--- config.mk ---
export PLATFORM = ihp-sg13g2
export DESIGN_NAME = wb_scoreboard_flat
export DESIGN_NICKNAME = d
export VERILOG_FILES = /design/src/rtl/wb_scoreboard_pkg.sv /design/src/rtl/wb_scoreboard_if.sv /design/src/rtl/sb_reg_counter.sv /design/src/rtl/wb_scoreboard.sv /design/src/flat_wrapper.sv
export SDC_FILE = /design/constraint.sdc
export NUM_CORES = 1
export LEC_CHECK = 0
export BUFFER_PORTS_ARGS = -buffer_cell sg13g2_buf_2
export CAP_MARGIN = 0
export CORE_MARGIN = 24
export CORE_UTILIZATION = 40
export DETAILED_ROUTE_END_ITERATION = 8
export HOLD_SLACK_MARGIN = 0.12
export MAX_ROUTING_LAYER = Metal4
export PLACE_DENSITY = 0.69
export SYNTH_ARGS = -nofsm -noshare
export SYNTH_HDL_FRONTEND = slang
export SYNTH_HIERARCHICAL = 1
export SYNTH_SLANG_ARGS = --single-unit
--- constraint.sdc ---
create_clock -name clk -period 3.55 [get_ports clk]
set_input_delay 0.355 -clock clk [delete_from_list [all_inputs] [get_ports clk]]
set_output_delay 0.355 -clock clk [all_outputs]
set_load 0.005 [all_outputs]
--- src/rtl/wb_scoreboard_pkg.sv ---
// Shared types and constants for the writeback register-hazard scoreboard.
// Latency: n/a (types only).
// Backpressure: n/a (types only).
package wb_scoreboard_pkg;

  localparam int NUM_ARCH_REGS = 32;
  localparam int REG_IDX_W     = 5;

  typedef logic [REG_IDX_W-1:0] reg_idx_t;

  // Dispatcher-side description of one instruction offered for issue
  typedef struct packed {
    reg_idx_t rs1;
    reg_idx_t rs2;
    logic     rs1_use;
    logic     rs2_use;
    reg_idx_t rd;
    logic     rd_we;
  } sb_iss_t;

endpackage

--- src/rtl/wb_scoreboard_if.sv ---
// Issue/commit/flush handshake bundle between dispatcher, committer and scoreboard.
// Latency: n/a (wires only).
// Backpressure: iss_stall flows back to the dispatcher; everything else is forward.
interface wb_scoreboard_if;
  import wb_scoreboard_pkg::*;

  logic     iss_valid;
  sb_iss_t  iss;
  logic     iss_stall;
  logic     iss_fire;
  logic     cmt_valid;
  reg_idx_t cmt_rd;
  logic     cmt_rd_we;
  logic     flush;

  modport master (
    output iss_valid, iss, iss_fire, cmt_valid, cmt_rd, cmt_rd_we, flush,
    input  iss_stall
  );

  modport slave (
    input  iss_valid, iss, iss_fire, cmt_valid, cmt_rd, cmt_rd_we, flush,
    output iss_stall
  );
endinterface

--- src/rtl/sb_reg_counter.sv ---
// Saturating up/down counter tracking pending writers of one register (or total in-flight).
// Latency: inc/dec/clr take effect on the next clock edge; err is combinational on the event.
// Backpressure: none; saturates at 0 and MAX and flags err instead of wrapping.
module sb_reg_counter #(
  parameter int MAX = 4,
  parameter int W   = 3
) (
  input  logic         clk,
  input  logic         rst,
  input  logic         inc,
  input  logic         dec,
  input  logic         clr,
  output logic [W-1:0] cnt,
  output logic         err
);

  logic at_max;
  logic at_zero;

  assign at_max  = (cnt == W'(MAX));
  assign at_zero = (cnt == '0);

  // Simultaneous inc and dec cancel; out-of-range steps hold the value
  always_ff @(posedge clk) begin
    if (rst || clr) begin
      cnt <= '0;
    end else if (inc && !dec && !at_max) begin
      cnt <= cnt + W'(1);
    end else if (dec && !inc && !at_zero) begin
      cnt <= cnt - W'(1);
    end
  end

  // Flag an attempted overflow or underflow in the cycle it is requested
  always_comb begin
    err = 1'b0;
    if (!clr) begin
      err = (inc && !dec && at_max) || (dec && !inc && at_zero);
    end
  end

endmodule

--- src/rtl/wb_scoreboard.sv ---
// Register-hazard scoreboard gating issue into EX; optional bypass via WB_SCOREBOARD_BYPASS_EN.
// Latency: counters update on the edge after fire/commit; iss_stall is combinational from state.
// Backpressure: iss_stall on RAW hazard or when MAX_INFLIGHT reached (same-cycle commit frees a slot).
module wb_scoreboard
  import wb_scoreboard_pkg::*;
#(
  parameter  int MAX_INFLIGHT = 4,
  localparam int CNT_W        = $clog2(MAX_INFLIGHT + 1)
) (
  input  logic                     clk,
  input  logic                     rst,
  wb_scoreboard_if.slave           sb,
  output logic [NUM_ARCH_REGS-1:0] busy_vec,
  output logic [CNT_W-1:0]         inflight,
  output logic                     empty,
  output logic                     err
);

  logic [NUM_ARCH_REGS-1:0][CNT_W-1:0] cnt;
  logic [NUM_ARCH_REGS-1:0]            cnt_err;
  logic fire_eff;
  logic cmt_eff;
  logic infl_err;
  logic illegal_fire;
  logic full;
  logic hz1;
  logic hz2;
  logic byp1;
  logic byp2;
  logic [CNT_W-1:0] rs1_cnt;
  logic [CNT_W-1:0] rs2_cnt;

  // A flush wins over any issue or commit in the same cycle
  assign fire_eff = sb.iss_fire && !sb.flush;
  assign cmt_eff  = sb.cmt_valid && !sb.flush;

  // x0 is hardwired zero and never tracked
  assign cnt[0]     = '0;
  assign cnt_err[0] = 1'b0;

  for (genvar r = 1; r < NUM_ARCH_REGS; r++) begin : g_reg
    logic inc;
    logic dec;
    assign inc = fire_eff && sb.iss.rd_we && (sb.iss.rd == REG_IDX_W'(r));
    assign dec = cmt_eff && sb.cmt_rd_we && (sb.cmt_rd == REG_IDX_W'(r));

    sb_reg_counter #(.MAX(MAX_INFLIGHT), .W(CNT_W)) u_cnt (
      .clk (clk),
      .rst (rst),
      .inc (inc),
      .dec (dec),
      .clr (sb.flush),
      .cnt (cnt[r]),
      .err (cnt_err[r])
    );
  end

  // Total in-flight count shares the same saturating behaviour
  sb_reg_counter #(.MAX(MAX_INFLIGHT), .W(CNT_W)) u_inflight (
    .clk (clk),
    .rst (rst),
    .inc (fire_eff),
    .dec (cmt_eff),
    .clr (sb.flush),
    .cnt (inflight),
    .err (infl_err)
  );

  assign rs1_cnt = cnt[sb.iss.rs1];
  assign rs2_cnt = cnt[sb.iss.rs2];

`ifdef WB_SCOREBOARD_BYPASS_EN
  // Last pending writer committing now: register file forwards the data
  assign byp1 = sb.cmt_valid && sb.cmt_rd_we && (sb.cmt_rd == sb.iss.rs1) &&
                (rs1_cnt == CNT_W'(1));
  assign byp2 = sb.cmt_valid && sb.cmt_rd_we && (sb.cmt_rd == sb.iss.rs2) &&
                (rs2_cnt == CNT_W'(1));
`else
  assign byp1 = 1'b0;
  assign byp2 = 1'b0;
`endif

  // Hazards use pre-update counters so an instruction never blocks on its own rd
  always_comb begin
    hz1  = sb.iss.rs1_use && (sb.iss.rs1 != '0) && (rs1_cnt != '0) && !byp1;
    hz2  = sb.iss.rs2_use && (sb.iss.rs2 != '0) && (rs2_cnt != '0) && !byp2;
    full = (inflight == CNT_W'(MAX_INFLIGHT)) && !sb.cmt_valid;
    sb.iss_stall = sb.iss_valid && (hz1 || hz2 || full);
  end

  // Per-register busy flags derived from the registered counters
  always_comb begin
    busy_vec = '0;
    for (int r = 1; r < NUM_ARCH_REGS; r++) begin
      busy_vec[r] = (cnt[r] != '0);
    end
  end

  assign empty        = (inflight == '0);
  assign illegal_fire = fire_eff && (!sb.iss_valid || sb.iss_stall);

  // Sticky error: only reset clears it, flush leaves it standing
  always_ff @(posedge clk) begin
    if (rst) begin
      err <= 1'b0;
    end else if ((|cnt_err) || infl_err || illegal_fire) begin
      err <= 1'b1;
    end
  end

endmodule

--- src/flat_wrapper.sv ---
// flat-port wrapper written by rule: the top's interface ports become plain ports
module wb_scoreboard_flat import wb_scoreboard_pkg::*;
#(
  parameter  int MAX_INFLIGHT = 4,
  localparam int CNT_W        = $clog2(MAX_INFLIGHT + 1)
)
  (clk, rst, busy_vec, inflight, empty, err, sb_iss_valid, sb_iss, sb_iss_fire, sb_cmt_valid, sb_cmt_rd, sb_cmt_rd_we, sb_flush, sb_iss_stall);
  wb_scoreboard_if sb_i ();
  input  logic clk;
  input  logic rst;
  output logic [NUM_ARCH_REGS-1:0] busy_vec;
  output logic [CNT_W-1:0] inflight;
  output logic empty;
  output logic err;
  input wire logic [$bits(sb_i.iss_valid)-1:0] sb_iss_valid;
  input wire logic [$bits(sb_i.iss)-1:0] sb_iss;
  input wire logic [$bits(sb_i.iss_fire)-1:0] sb_iss_fire;
  input wire logic [$bits(sb_i.cmt_valid)-1:0] sb_cmt_valid;
  input wire logic [$bits(sb_i.cmt_rd)-1:0] sb_cmt_rd;
  input wire logic [$bits(sb_i.cmt_rd_we)-1:0] sb_cmt_rd_we;
  input wire logic [$bits(sb_i.flush)-1:0] sb_flush;
  output wire logic [$bits(sb_i.iss_stall)-1:0] sb_iss_stall;
  assign sb_i.iss_valid = sb_iss_valid;
  assign sb_i.iss = sb_iss;
  assign sb_i.iss_fire = sb_iss_fire;
  assign sb_i.cmt_valid = sb_cmt_valid;
  assign sb_i.cmt_rd = sb_cmt_rd;
  assign sb_i.cmt_rd_we = sb_cmt_rd_we;
  assign sb_i.flush = sb_flush;
  assign sb_iss_stall = sb_i.iss_stall;
  wb_scoreboard #(.MAX_INFLIGHT(MAX_INFLIGHT)) u_core (.clk(clk), .rst(rst), .sb(sb_i), .busy_vec(busy_vec), .inflight(inflight), .empty(empty), .err(err));
endmodule
==> summary by stage, run 1 <==
Layout
The net count of the finished layout is 1362. The count of fill cells added during filler insertion is 2337. The layout overhead on the synthesized area is 13.3%. The post-route cell area is 0.0173 mm2.

The post-route netlist has 9.07% of its cells at a drive strength greater than 1. The number of antenna repair diodes is 0.

Pwr
The internal portion of the total power is 2220 uW. Power spread over the standard cell area amounts to 155 mW/mm2. The net load switching power is 464 uW. IR analysis of the VDD net gives a maximum drop of 4.07 mV. Per report_power, the combinational group accounts for 5.3% of the total.

Net switching is 17.3% of the power. The register share of total power is 55.2%. Of the total power, the clock network draws 39.5%. In this run the static leakage power is 1.33 uW.

Timing
The clock period could shrink to 2.88 ns. Clock skew on the completed layout was measured at 0.00393 ns. The number of max-slew violations in the final report came to 0. Setup repair after global routing left no endpoint under its margin.

Based on the critical path, the design can be clocked at up to 348 MHz. For the pin with the worst max-slew slack, the measured transition is 0.608 ns. The number of endpoints failing setup at the final stage is 0. Headroom to the max-slew limit came out at 75.8%. For the final routed database, the setup TNS stands at 0 ns. Across all hold checks on the routed design, the worst slack comes to 0.327 ns.

The number of hold-slack violations in the final timing report is 0. In the post-route analysis, the smallest setup slack over all paths is 0.674 ns. The number of max-fanout violations in the final report came to 1. The share of the cycle needed by the critical path after routing is 81.0%.

Clock tree
Clock tree synthesis selected as its root buffer the cell buf_8. The source-to-sink clock delay at the later pin of the worst-skew pair is 0.31 ns. The total setup buffers inserted after CTS is 0. The clock drives 97 sinks.

The clock tree from TritonCTS is done. The H-tree was split into 4 levels. The number of clock buffers added by TritonCTS is 17. The number of hold buffers added after CTS was 0. The buffer depth of the longest clock path is 2. The count of cells resized by post-cts repair is 0. The clock slew seen by the registers of the worst setup and hold paths is 0.03 ns.

Worst setup path
The critical path in this run is classified as in -> reg. The data arrival time at the worst-slack endpoint is 3.04 ns. The most numerous cell on the critical path is nor4_1. The largest single stage delay on the critical path is 0.34 ns. The worst setup path is launched from a primary input. Of all nets on the critical path, the largest fanout is 8. Data on the critical path is required at its endpoint by 3.72 ns. STA classifies the critical path endpoint as a flop.

The signal on the critical path passes through buf_2 -> nor2b_1 -> inv_1 -> nor3_1 -> nand3_1 -> nor2_1 -> nor2_1 -> a22oi_1 -> nor4_1 -> nor4_1 -> nand4_1 -> nor4_1 -> nand2_1 -> nor4_1 -> a221oi_1. The worst-path cell with the longest stage delay is nor4_1.

Synth
For this run, the register share of the synthesized area comes to 31.1%. Summed over its instances, the top area cell type makes up 31.1% of the synthesized netlist area. Among all cell types in the netlist, the one instantiated most often is nor2_1. Summing every instance area after synthesis gives 0.0153 mm2. Counting flops and latches in the post-synthesis netlist gives 97.

A synthesized cell averages 13.3 um2. The synthesized netlist cell count is 1148. The number of distinct library cell variants in the gate-level netlist after synthesis is 37. For this run, the leading register cell type out of synthesis is dfrbpq_1. The commonest cells after synthesis are nor2_1 (117), a21oi_1 (104), dfrbpq_1 (97), nand2b_1 (78), nand2_1 (77).

The Yosys warning count is 36. In the post-synthesis netlist, the biggest area contributors are dfrbpq_1 (31%), a21oi_1 (6.2%), xnor2_1 (6.0%), nor2_1 (5.6%), nand3b_1 (5.5%). The synthesized design spends more area on one cell type than any other, namely dfrbpq_1.

Routing
The first routing iteration left 690 violations. The total via count after detailed routing is 8692. The detailed-router iteration count before antenna repair is 5.

After detailed routing, the total wire length is 35.7 mm. The residual DRC count is 0. The remaining antenna violation count after routing is 0.

The detail-routed via count per cell is 6.46. The routed length per placed instance is 26.5 um.

Die
During I/O placement, the number of pins put on the boundary was 68. The flow inserted 0 tap cells. The area of the core is 0.0377 mm2. Measured along the y axis, the die boundary spans 243 um.

The width of the chip is 243 um. The total die area is 0.0592 mm2. Once the floorplan was initialized, standard cells occupied 40.5% of the core. The floorplan has 51 rows.

Status
The checks that failed: max-fanout violations. The run finished, with violations left.

Global route
Entering global routing, the biggest net connects 17 pins. The total global-route track usage is 11.0%. The first-pass GRT wire length is 54.6 mm. The number of antenna violations at the first check in global routing is 0.

The number of global-route vias before repair is 8121. The global-route congestion overflow total is 0.

Hold path
The worst hold path belongs to the class reg -> reg.

Placed design
The HPWL after detailed placement is 28.2 mm. During placement, the flow inserted port buffers numbering 66. The worst slack after detailed placement is 0.500 ns. The final estimated routing congestion in global placement is 0.599.

Once placement finished, the instance area stood at 0.0165 mm2.

Flow run
The tool flagged a number of max-cap violations equal to 0.
==> layout make-up <==
cell class	instances	area, um2	area share [%]
Clock buffer	17	749	4.33
Clock inverter	15	81.6	0.472
Inverter	26	143	0.829
Multi-Input combinational cell	979	9920	57.3
Sequential cell	97	4750	27.5
Tie cell	98	711	4.11
Timing Repair Buffer	113	940	5.43
==> through the flow <==
step / cells / utilization, % / total power [uW]
after CTS: 1345 / 45.9 / 2700
final: 1345 / 45.9 / 2690
after global routing: 1345 / 45.9 / 2770
after detailed placement: 1313 / 43.7 / 1640
after floorplan: 1212 / - / 1590
after global placement: 1313 / 43.7 / 1640
==> logic make-up (layout without fill, tap and decap cells) <==
kind of cell | after synthesis | after routing | share of synthesized area [%]
AND/OR/NAND/NOR | 650 | 650 | 40.0
AO/OA/AOI/OAI | 250 | 250 | 16.4
flip-flops | 97 | 97 | 31.1
XOR/XNOR | 64 | 64 | 6.09
buffers and inverters | 38 | 171 | 2.31
other | 34 | 98 | 1.62
multiplexers | 15 | 15 | 2.45
==> critical path: cells and delay by family <==
kind,cells,cell delay (ns)
compound gates,2,0.19
simple gates,11,2.23
buf+inv,2,0.26
==> metal layers <==
| layer | up-vias | track usage (%) | routed length [um] |
|---|---|---|---|
| Metal5 | - | - | 0 |
| Metal3 | 303 | 12.4 | 15900 |
| Metal1 | 4417 | - | - |
| Metal4 | 0 | 0.413 | 2070 |
| Metal2 | 3972 | 19.9 | 17700 |
==> sequential cells by signal, summed over array words and instances (netlist names) <==
signal                 count
u_core/u_inflight/cnt      3
u_core/g.u_cnt/cnt        93
u_core/err                 1
==> worst paths after layout <==
path | start | to | slack, ns | depth (start not counted)
max | sb_flush | u_core/err | 0.67 | 15
min | u_core/g_reg[9].u_cnt/cnt[2] | u_core/g_reg[9].u_cnt/cnt[2] | 0.33 | 2
max reg2reg | u_core/g_reg[31].u_cnt/cnt[2] | u_core/err | 1.67 | 10
min reg2reg | u_core/g_reg[9].u_cnt/cnt[2] | u_core/g_reg[9].u_cnt/cnt[2] | 0.33 | 2
==> power groups by stage <==
stage	registers [uW]	clock network, uW	logic [uW]
final	1480	1060	143
after global routing	1480	1130	157
after CTS	1480	1080	139
after detailed placement	1500	0	139
after global placement	1500	0	138
after floorplan	1500	0	87.3
==> placed cells by master (no fill, tap or decap), drive strengths merged <==
master | Yosys | layout
buf | 12 | 130
nor2 | 117 | 117
a21oi | 105 | 105
dfrbpq | 97 | 97
tiehi | 33 | 97
nor2b | 88 | 88
nand2b | 78 | 78
nand2 | 77 | 77
nor3 | 68 | 68
nand3b | 66 | 66
o21ai | 65 | 65
xnor2 | 63 | 63
nor4 | 53 | 53
inv | 26 | 41
nand3 | 40 | 40
or2 | 38 | 38
a22oi | 38 | 38
a21o | 34 | 34
or3 | 12 | 12
mux2 | 10 | 10
a221oi | 8 | 8
and2 | 5 | 5
mux4 | 5 | 5
nand4 | 4 | 4
and4 | 3 | 3
and3 | 1 | 1
tielo | 1 | 1
xor2 | 1 | 1
Power figures use the tool's default switching activity.
==> run 2: changes to the inputs <==
- ABC_AREA: unset -> 1
- PLACE_DENSITY: 0.69 -> 0.71
- clock period: 3.55 -> 2.4 ns (I/O delays scaled with it)
==> run 2 against run 1 <==
Effect of this change: the run still ends with max-fanout violations unresolved; sequential share of layout area down 3.3 points; combinational power grew 73%; worst setup slack lost 0.37 ns; die area grew 12%; largest cell class unchanged.
==> summary by stage, run 2 <==
Flow run
The number of max-cap violations is 0 (unchanged).

Timing
The number of endpoints failing setup at the final stage came to 0 (unchanged). The fmax is 476 MHz. In the finished design, the share of the clock period the worst path needs comes to 87.5%.

The worst max-slew margin expressed relative to the limit is 81.5% (+5.7 points). The number of hold-slack violations in the final timing report was 0 (unchanged). The number of max-fanout violations in the final report is 1 (unchanged). The clock tree skew after final layout was 0.0294 ns (+0.0254 ns). The total negative setup slack is 0 ns (unchanged). The worst hold slack was 0.189 ns (-0.138 ns). The transition time at the pin with the least slew margin is 0.464 ns (-0.144 ns).

The worst path setup slack after routing is 0.300 ns (-0.374 ns). The number of max-slew violations in the final report is 0 (unchanged). The time the final worst path needs with I/O delays and setup is 2.10 ns. Setup repair after global routing left no endpoint under its margin.

Layout
The largest registers in the layout are u_core/g.u_cnt/cnt x93, u_core/u_inflight/cnt x3, u_core/err x1. In the layout the commonest cells are nand2_1 (188), a21oi_1 (177), inv_1 (176). The count of fill cells added during filler insertion is 2705 (+16%). Counting flops per register, the top entry is u_core/g.u_cnt/cnt. The post-route cell area was 0.0197 mm2 (+14%).

The most common cell after layout, fill and taps aside is nand2_1. The number of antenna repair diodes is 0 (unchanged). The net count of the finished layout is 1748 (+28%). The multi-input combinational cell area is 0.0109 mm2 (+10%). The layout cell share with drive strength beyond 1 came to 20.6% (+11 points). The number of flip-flops under the largest register name was 93 (unchanged). The layout overhead on the synthesized area is 11.8%. The area used by sequential logic in the layout is 0.00475 mm2 (unchanged).

Die
The total die area is 0.0664 mm2 (+12%). The row count is 54 (+5.9%). The initial core utilization is 41.2% (+0.63 points). The number of primary I/O pins is 68 (unchanged). The width of the chip is 258 um (+5.9%). The number of tap cells added at floorplan is 0 (unchanged). The area of the core is 0.0427 mm2 (+13%). The height of the chip is 258 um (+5.9%).

Status
The run finished, with violations left. The final reports fail on max-fanout violations.

Pwr
The relative contribution of combinational cells to total power came to 6.2% (+0.9 points). The static leakage came to 1.51 uW (+14%). The power per unit of standard cell area was 205 mW/mm2 (+32%). The net load switching power is 738 uW (+59%).

The switching power share of the total is 18.3% (+1.0 points). The register share of total power was 54.6% (-0.6 points). The proportion of power drawn by the clock network was 39.2% (-0.3 points).

The internal portion of total power is 3290 uW (+48%). The peak supply drop is 6.74 mV (+66%).

Synth
The cell with the most instances after synthesis is nand2_1. dfrbpq_1 takes more of the synthesized area than any other cell. The count of state elements after synthesis is 97 (unchanged).

The area fraction of the dominant cell type after synthesis was 27.0% (-4.1 points). Ranked by total cell area, the synthesized netlist is headed by dfrbpq_1 (27%), a21oi_1 (9.1%), a21oi_2 (8.0%), nand2_1 (7.8%), nor2_1 (6.9%). The number of distinct library cell variants in the gate-level netlist after synthesis came to 33 (-11%). The fraction of the yosys area taken by sequential cells is 27.0% (-4.1 points).

The Yosys warning count is 36 (unchanged). The post-synthesis area per instance is 11.4 um2 (-14%). For this run, the leading register cell type out of synthesis is dfrbpq_1.

The synthesized netlist cell count is 1538 (+34%). The commonest cells after synthesis are nand2_1 (188), a21oi_1 (177), nor2_1 (166), inv_1 (161), nand3_1 (126). The mapped cell area is 0.0176 mm2 (+15%).

Worst setup path
The largest stage delay on the critical path is 0.38 ns (+0.04 ns). The data arrival time at the worst-slack endpoint came to 2.27 ns (-0.77 ns). The worst-path cell with the longest stage delay is nand3_1. The category of the critical setup timing path is in -> reg. Traced cell by cell, the critical path runs through buf_2 -> nor2b_2 -> nand3_1 -> buf_1 -> buf_1 -> nor4_1 -> nor2_1 -> nand3_1 -> a21oi_1 -> nor4_1 -> and4_1 -> and4_1 -> a21oi_2.

The largest driver fanout on the critical path is 8 (unchanged). The required arrival time at the worst endpoint came to 2.57 ns (-1.15 ns). The kind of start point of the critical path is a primary input. STA classifies the critical path endpoint as a flop.

Clock tree
The count of cells resized by post-cts repair is 0 (unchanged). The H-tree depth is 4 (unchanged). The total setup buffers inserted after CTS is 0 (unchanged). The tree is rooted in a buf_8. The source-to-sink clock delay at the later pin of the worst-skew pair is 0.32 ns (about the same).

The number of clock sinks is 97 (unchanged). The number of buffers added to fix hold violations after cts is 0 (unchanged). The buffer depth of the longest clock path came to 2 (unchanged).

The number of clock buffers inserted by TritonCTS is 17 (unchanged). TritonCTS built the clock tree. The clock slew seen by the registers of the worst setup and hold paths is 0.03 ns (about the same).

Global route
The number of antenna violations at the first check in global routing was 0 (unchanged). The first-pass GRT wire length is 60.8 mm (+11%). The number of global-route vias before repair is 9614 (+18%). The pin count of the biggest net entering global routing is 17 (unchanged).

The total global-route track usage was 10.9% (-0.15 points). The global-route congestion overflow total is 0 (unchanged).

Routing
The amount of wire on Metal4 after detailed routing was 2.36 mm (+14%). The number of violations reported at the end of detailed-routing iteration 0 is 650 (-5.8%). The detailed-router iteration count before antenna repair is 4 (-1). The routed length on Metal2 is 20.1 mm (+14%). The routed length per placed instance is 22.8 um (-14%). The total via count after detailed routing was 10300 (+19%). The aggregate routed wire length was 39.5 mm (+11%). The detail-routed via count per cell is 5.96 (-7.8%). The remaining antenna violation count after routing is 0 (unchanged). The routed length on Metal3 is 17.0 mm (+7.5%). The residual DRC count is 0 (unchanged).

Placed design
The worst slack after detailed placement is 0.0148 ns (-0.486 ns). The count of input and output buffers is 66 (unchanged). The placed instance area is 0.0188 mm2 (+14%).

The HPWL after detailed placement is 32.5 mm (+15%). The final estimated routing congestion in global placement was 0.625 (+4.3%).

Hold path
The kind of path behind the tightest hold check is in -> reg.
==> run 2: changes by cell type in the layout (fill, tap and decap cells not counted), moves of 41 or more <==
| cell | previous run | this run |
|---|---|---|
| nor2_1 | 117 | 166 |
| o21ai_1 | 65 | 106 |
| inv_1 | 40 | 176 |
| nand3_1 | 40 | 126 |
| xnor2_1 | 63 | 0 |
| a21oi_2 | 1 | 97 |
| nand2_2 | 0 | 69 |
| nand3b_1 | 66 | 2 |
| a21oi_1 | 104 | 177 |
| nand2_1 | 77 | 188 |
| nor2b_1 | 56 | 7 |
==> run 2: cells by family after synthesis <==
group / synth area share, %
AND/OR/NAND/NOR: 36.7
XOR/XNOR: 2.64
multiplexers: 0.103
other: 1.40
flip-flops: 27.0
buffers and inverters: 9.39
AO/OA/AOI/OAI: 22.7
==> run 2: power by group through the flow <==
stage	clock network [uW]	logic [uW]	registers (uW)
floorplan	0	151	2220
global placement	0	240	2220
detailed placement	0	244	2220
CTS	1620	245	2200
global route	1700	279	2200
finish	1580	248	2200
==> run 2: metal layers <==
metal	global-route usage (%)	vias to the layer above	part of all wire, %
Metal1	-	5362	-
Metal2	19.2	4666	51
Metal3	12.4	290	43
Metal4	0.604	0	6.0
Metal5	-	-	0
==> run 2: cell type report <==
| cell class | instances | area share [%] |
|---|---|---|
| inverters | 228 | 7.63 |
| multi-input cells | 1165 | 55.6 |
| tie cells | 98 | 3.62 |
| repair buffers | 111 | 4.72 |
| clock inverters | 15 | 0.415 |
| clock buffers | 17 | 3.81 |
| flip-flops and latches | 97 | 24.2 |
==> run 2: path summary, 6_finish.rpt <==
path	from	endpoint	slack [ns]	cells past startpoint
setup / recovery	sb_flush	u_core/err	0.30	13
hold / removal	rst	u_core/g_reg[8].u_cnt/cnt[2]	0.19	4
setup reg to reg	u_core/g_reg[9].u_cnt/cnt[2]	u_core/err	0.73	13
hold reg to reg	u_core/g_reg[21].u_cnt/cnt[0]	u_core/g_reg[21].u_cnt/cnt[0]	0.36	1
==> run 2: per-stage QoR <==
stage / power (uW) / cells / utilization (%)
2_1_floorplan: 2370 / 1602 / -
3_3_place_gp: 2460 / 1699 / 44.1
3_5_place_dp: 2470 / 1699 / 44.1
4_1_cts: 4060 / 1731 / 46.0
5_1_grt: 4170 / 1731 / 46.0
6_report: 4030 / 1731 / 46.0
==> run 2: worst max-delay path, delay by kind of cell <==
family | cells | cell delay (ns)
AO/OA/AOI/OAI | 2 | 0.13
buffers and inverters | 3 | 0.33
AND/OR/NAND/NOR | 8 | 1.57
==> run 3: changes to the inputs <==
- CAP_MARGIN: 0 -> unset
- REMOVE_ABC_BUFFERS: unset -> 1
==> run 3 against run 2 <==
Effect of this change: the flow still finishes with violations (max-fanout violations); first-iteration DRC count rose by 10%; cell count did not move; final area barely moved; die area did not move; combinational power barely moved; wire length barely moved; sequential share of layout area barely moved; worst hold slack improved by 0.017 ns; largest cell class unchanged; highest routed layer unchanged.
==> summary by stage, run 3 (synthesized netlist as in run 2, its figures left out) <==
Status
The flow ran to the end, but the final reports show violations. The checks that failed: max-fanout violations.

Worst setup path
The worst setup path is launched from a flop. Traced cell by cell, the critical path runs through nor3_1 -> nand2_1 -> nand3_1 -> nand2_1 -> nand2_1 -> nand2_1 -> nand2_1 -> nand2b_1 -> nor2b_1 -> nor2b_2 -> a21oi_1 -> buf_2. The critical path endpoint category is an output pin. In this design, the critical path's most frequently occurring cell is nand2_1. The worst setup path is of the reg -> out kind. The slowest stage of the critical path is the nor3_1 cell.

The data arrival time at the worst-slack endpoint is 1.90 ns (-0.37 ns). The largest stage delay on the critical path is 0.49 ns (+0.11 ns). The required arrival time at the worst endpoint was 2.16 ns (-0.41 ns). The setup slack of the worst register-to-register path is 0.70 ns (-0.03 ns).

The largest driver fanout on the critical path is 6 (-2).

Placed design
The count of input and output buffers came to 66 (unchanged). The final estimated routing congestion in global placement is 0.610 (-2.4%). The worst slack after detailed placement came to 0.112 ns (+0.0977 ns). The number of instances in the placed design was 1699 (unchanged). The HPWL after detailed placement was 32.9 mm (+1.1%).

Die
The number of primary I/O pins is 68 (unchanged). The area of the core was 0.0427 mm2 (unchanged). The total die area is 0.0664 mm2 (unchanged). The number of tap cells added at floorplan is 0 (unchanged). The width of the chip is 258 um (unchanged). The row count is 54 (unchanged). The initial core utilization is 41.2% (unchanged).

The height of the chip is 258 um (unchanged).

Global route
The number of global-route vias before repair came to 9664 (+0.52%). The first-pass GRT wire length is 61.5 mm (+1.2%). The total global-route track usage was 10.9% (+0.064 points). The global-route congestion overflow total was 0 (unchanged). The number of antenna violations at the first check in global routing is 0 (unchanged).

The pin count of the biggest net entering global routing is 17 (unchanged).

Flow run
The number of max-cap violations came to 0 (unchanged).

Timing
The share of the cycle needed by the critical path after routing is 89.2% (+1.8 points). The number of max-slew violations in the final report came to 0 (unchanged). The clock tree skew after final layout is 0.0188 ns (-0.0106 ns). The number of hold-slack violations in the final timing report is 0 (unchanged). The time the final worst path needs with I/O delays and setup is 2.14 ns (+0.0420 ns). The worst max-slew margin expressed relative to the limit was 77.0% (-4.5 points). The number of max-fanout violations in the final report is 1 (unchanged). The fmax is 467 MHz (-2.0%). The worst path setup slack after routing is 0.258 ns (-0.0420 ns). The transition time at the pin with the least slew margin is 0.578 ns (+0.114 ns). The number of endpoints failing setup at the final stage came to 0 (unchanged). The total negative setup slack is 0 ns (unchanged).

Setup repair after global routing left no endpoint under its margin.

Layout
Leaving out fill and tap cells, the most frequent cells in the layout are nand2_1 (188), a21oi_1 (177), inv_1 (176). The net count of the finished layout is 1748 (unchanged). Leaving out fill and tap cells, the most frequent cell in the layout is nand2_1. Counting flops per register, the top entry is u_core/g.u_cnt/cnt. The layout cell share with drive strength beyond 1 is 20.5% (-0.058 points). The number of flip-flops under the largest register name is 93 (unchanged). In the final layout, the registers with the most flip-flops are u_core/g.u_cnt/cnt x93, u_core/u_inflight/cnt x3, u_core/err x1. The layout overhead on the synthesized area was 11.8% (about the same). The number of standard cells in the layout, taps in and fillers out is 1731 (unchanged). The number of antenna repair diodes is 0 (unchanged).

Clock tree
The clock tree from TritonCTS is done. The count of cells resized by post-cts repair came to 0 (unchanged). The number of clock buffers inserted by TritonCTS is 17 (unchanged). The number of buffers added to fix hold violations after cts is 0 (unchanged). The total setup buffers inserted after CTS is 0 (unchanged). The clock slew seen by the registers of the worst setup and hold paths is 0.03 ns (about the same). The H-tree depth is 4 (unchanged). The number of clock sinks was 97 (unchanged).

The source-to-sink clock delay at the later pin of the worst-skew pair is 0.32 ns (about the same). The clock root buffer is buf_8. The buffer depth of the longest clock path is 2 (unchanged).

Routing
The residual DRC count is 0 (unchanged). The aggregate routed wire length is 39.5 mm (about the same). The total via count after detailed routing came to 10200 (-0.68%). The routed length per placed instance was 22.8 um (about the same). The remaining antenna violation count after routing is 0 (unchanged).

The detail-routed via count per cell is 5.92 (-0.68%). The detailed-router iteration count before antenna repair is 5 (+1). The number of violations reported at the end of detailed-routing iteration 0 is 716 (+10%).

Pwr
The static leakage is 1.51 uW (-0.40%). The final total power is 4000 uW (-0.63%). The power per unit of standard cell area came to 204 mW/mm2 (-0.62%). The peak supply drop is 7.03 mV (+4.2%).

Hold path
The kind of path behind the tightest hold check is in -> reg.
## run 3: report_power, final
part           switching, uW  internal, uW  total [uW]
logic                    171          75.0         246
registers               5.84          2190        2200
clock network            536          1020        1560
total                    712          3290        4000
## run 3: cell type report
class | count | area, um2
Fill cell | 2729 | 23100
Clock buffer | 17 | 749
Clock inverter | 15 | 81.6
Sequential cell | 97 | 4750
Timing Repair Buffer | 111 | 925
Inverter | 228 | 1500
Tie cell | 98 | 711
Multi-Input combinational cell | 1165 | 10900
## run 3: metal layers
| layer | vias to the layer above | wire [um] | GRT usage (%) |
|---|---|---|---|
| Metal1 | 5367 | - | - |
| Metal2 | 4541 | 21000 | 20.4 |
| Metal3 | 340 | 16100 | 11.7 |
| Metal4 | 0 | 2460 | 0.505 |
| Metal5 | - | 0 | - |
## run 3: worst paths after layout
| check | from | end | cells past startpoint |
|---|---|---|---|
| max | u_core/g_reg[14].u_cnt/cnt[0] | sb_iss_stall | 12 |
| min | sb_flush | u_core/g_reg[4].u_cnt/cnt[2] | 4 |
| max reg2reg | u_core/g_reg[14].u_cnt/cnt[0] | u_core/err | 13 |
| min reg2reg | u_core/g_reg[21].u_cnt/cnt[0] | u_core/g_reg[21].u_cnt/cnt[0] | 1 |
## run 3: critical path: cells and delay by family (launching register included)
kind                   cells  cell delay [ns]
and+or+nand+nor           10             1.10
DFF                        1             0.24
AOI/OAI and AO/OA          1             0.14
buffers and inverters      1             0.12
## run 3: through the flow
stage          hold WS [ns]  util, %  instance area (um2)
3_5_place_dp          0.346     44.1                18800
3_3_place_gp          0.345     44.1                18800
5_1_grt               0.151     46.0                19700
4_1_cts               0.177     46.0                19700
2_1_floorplan         0.290        -                17900
6_report              0.206     46.0                19700
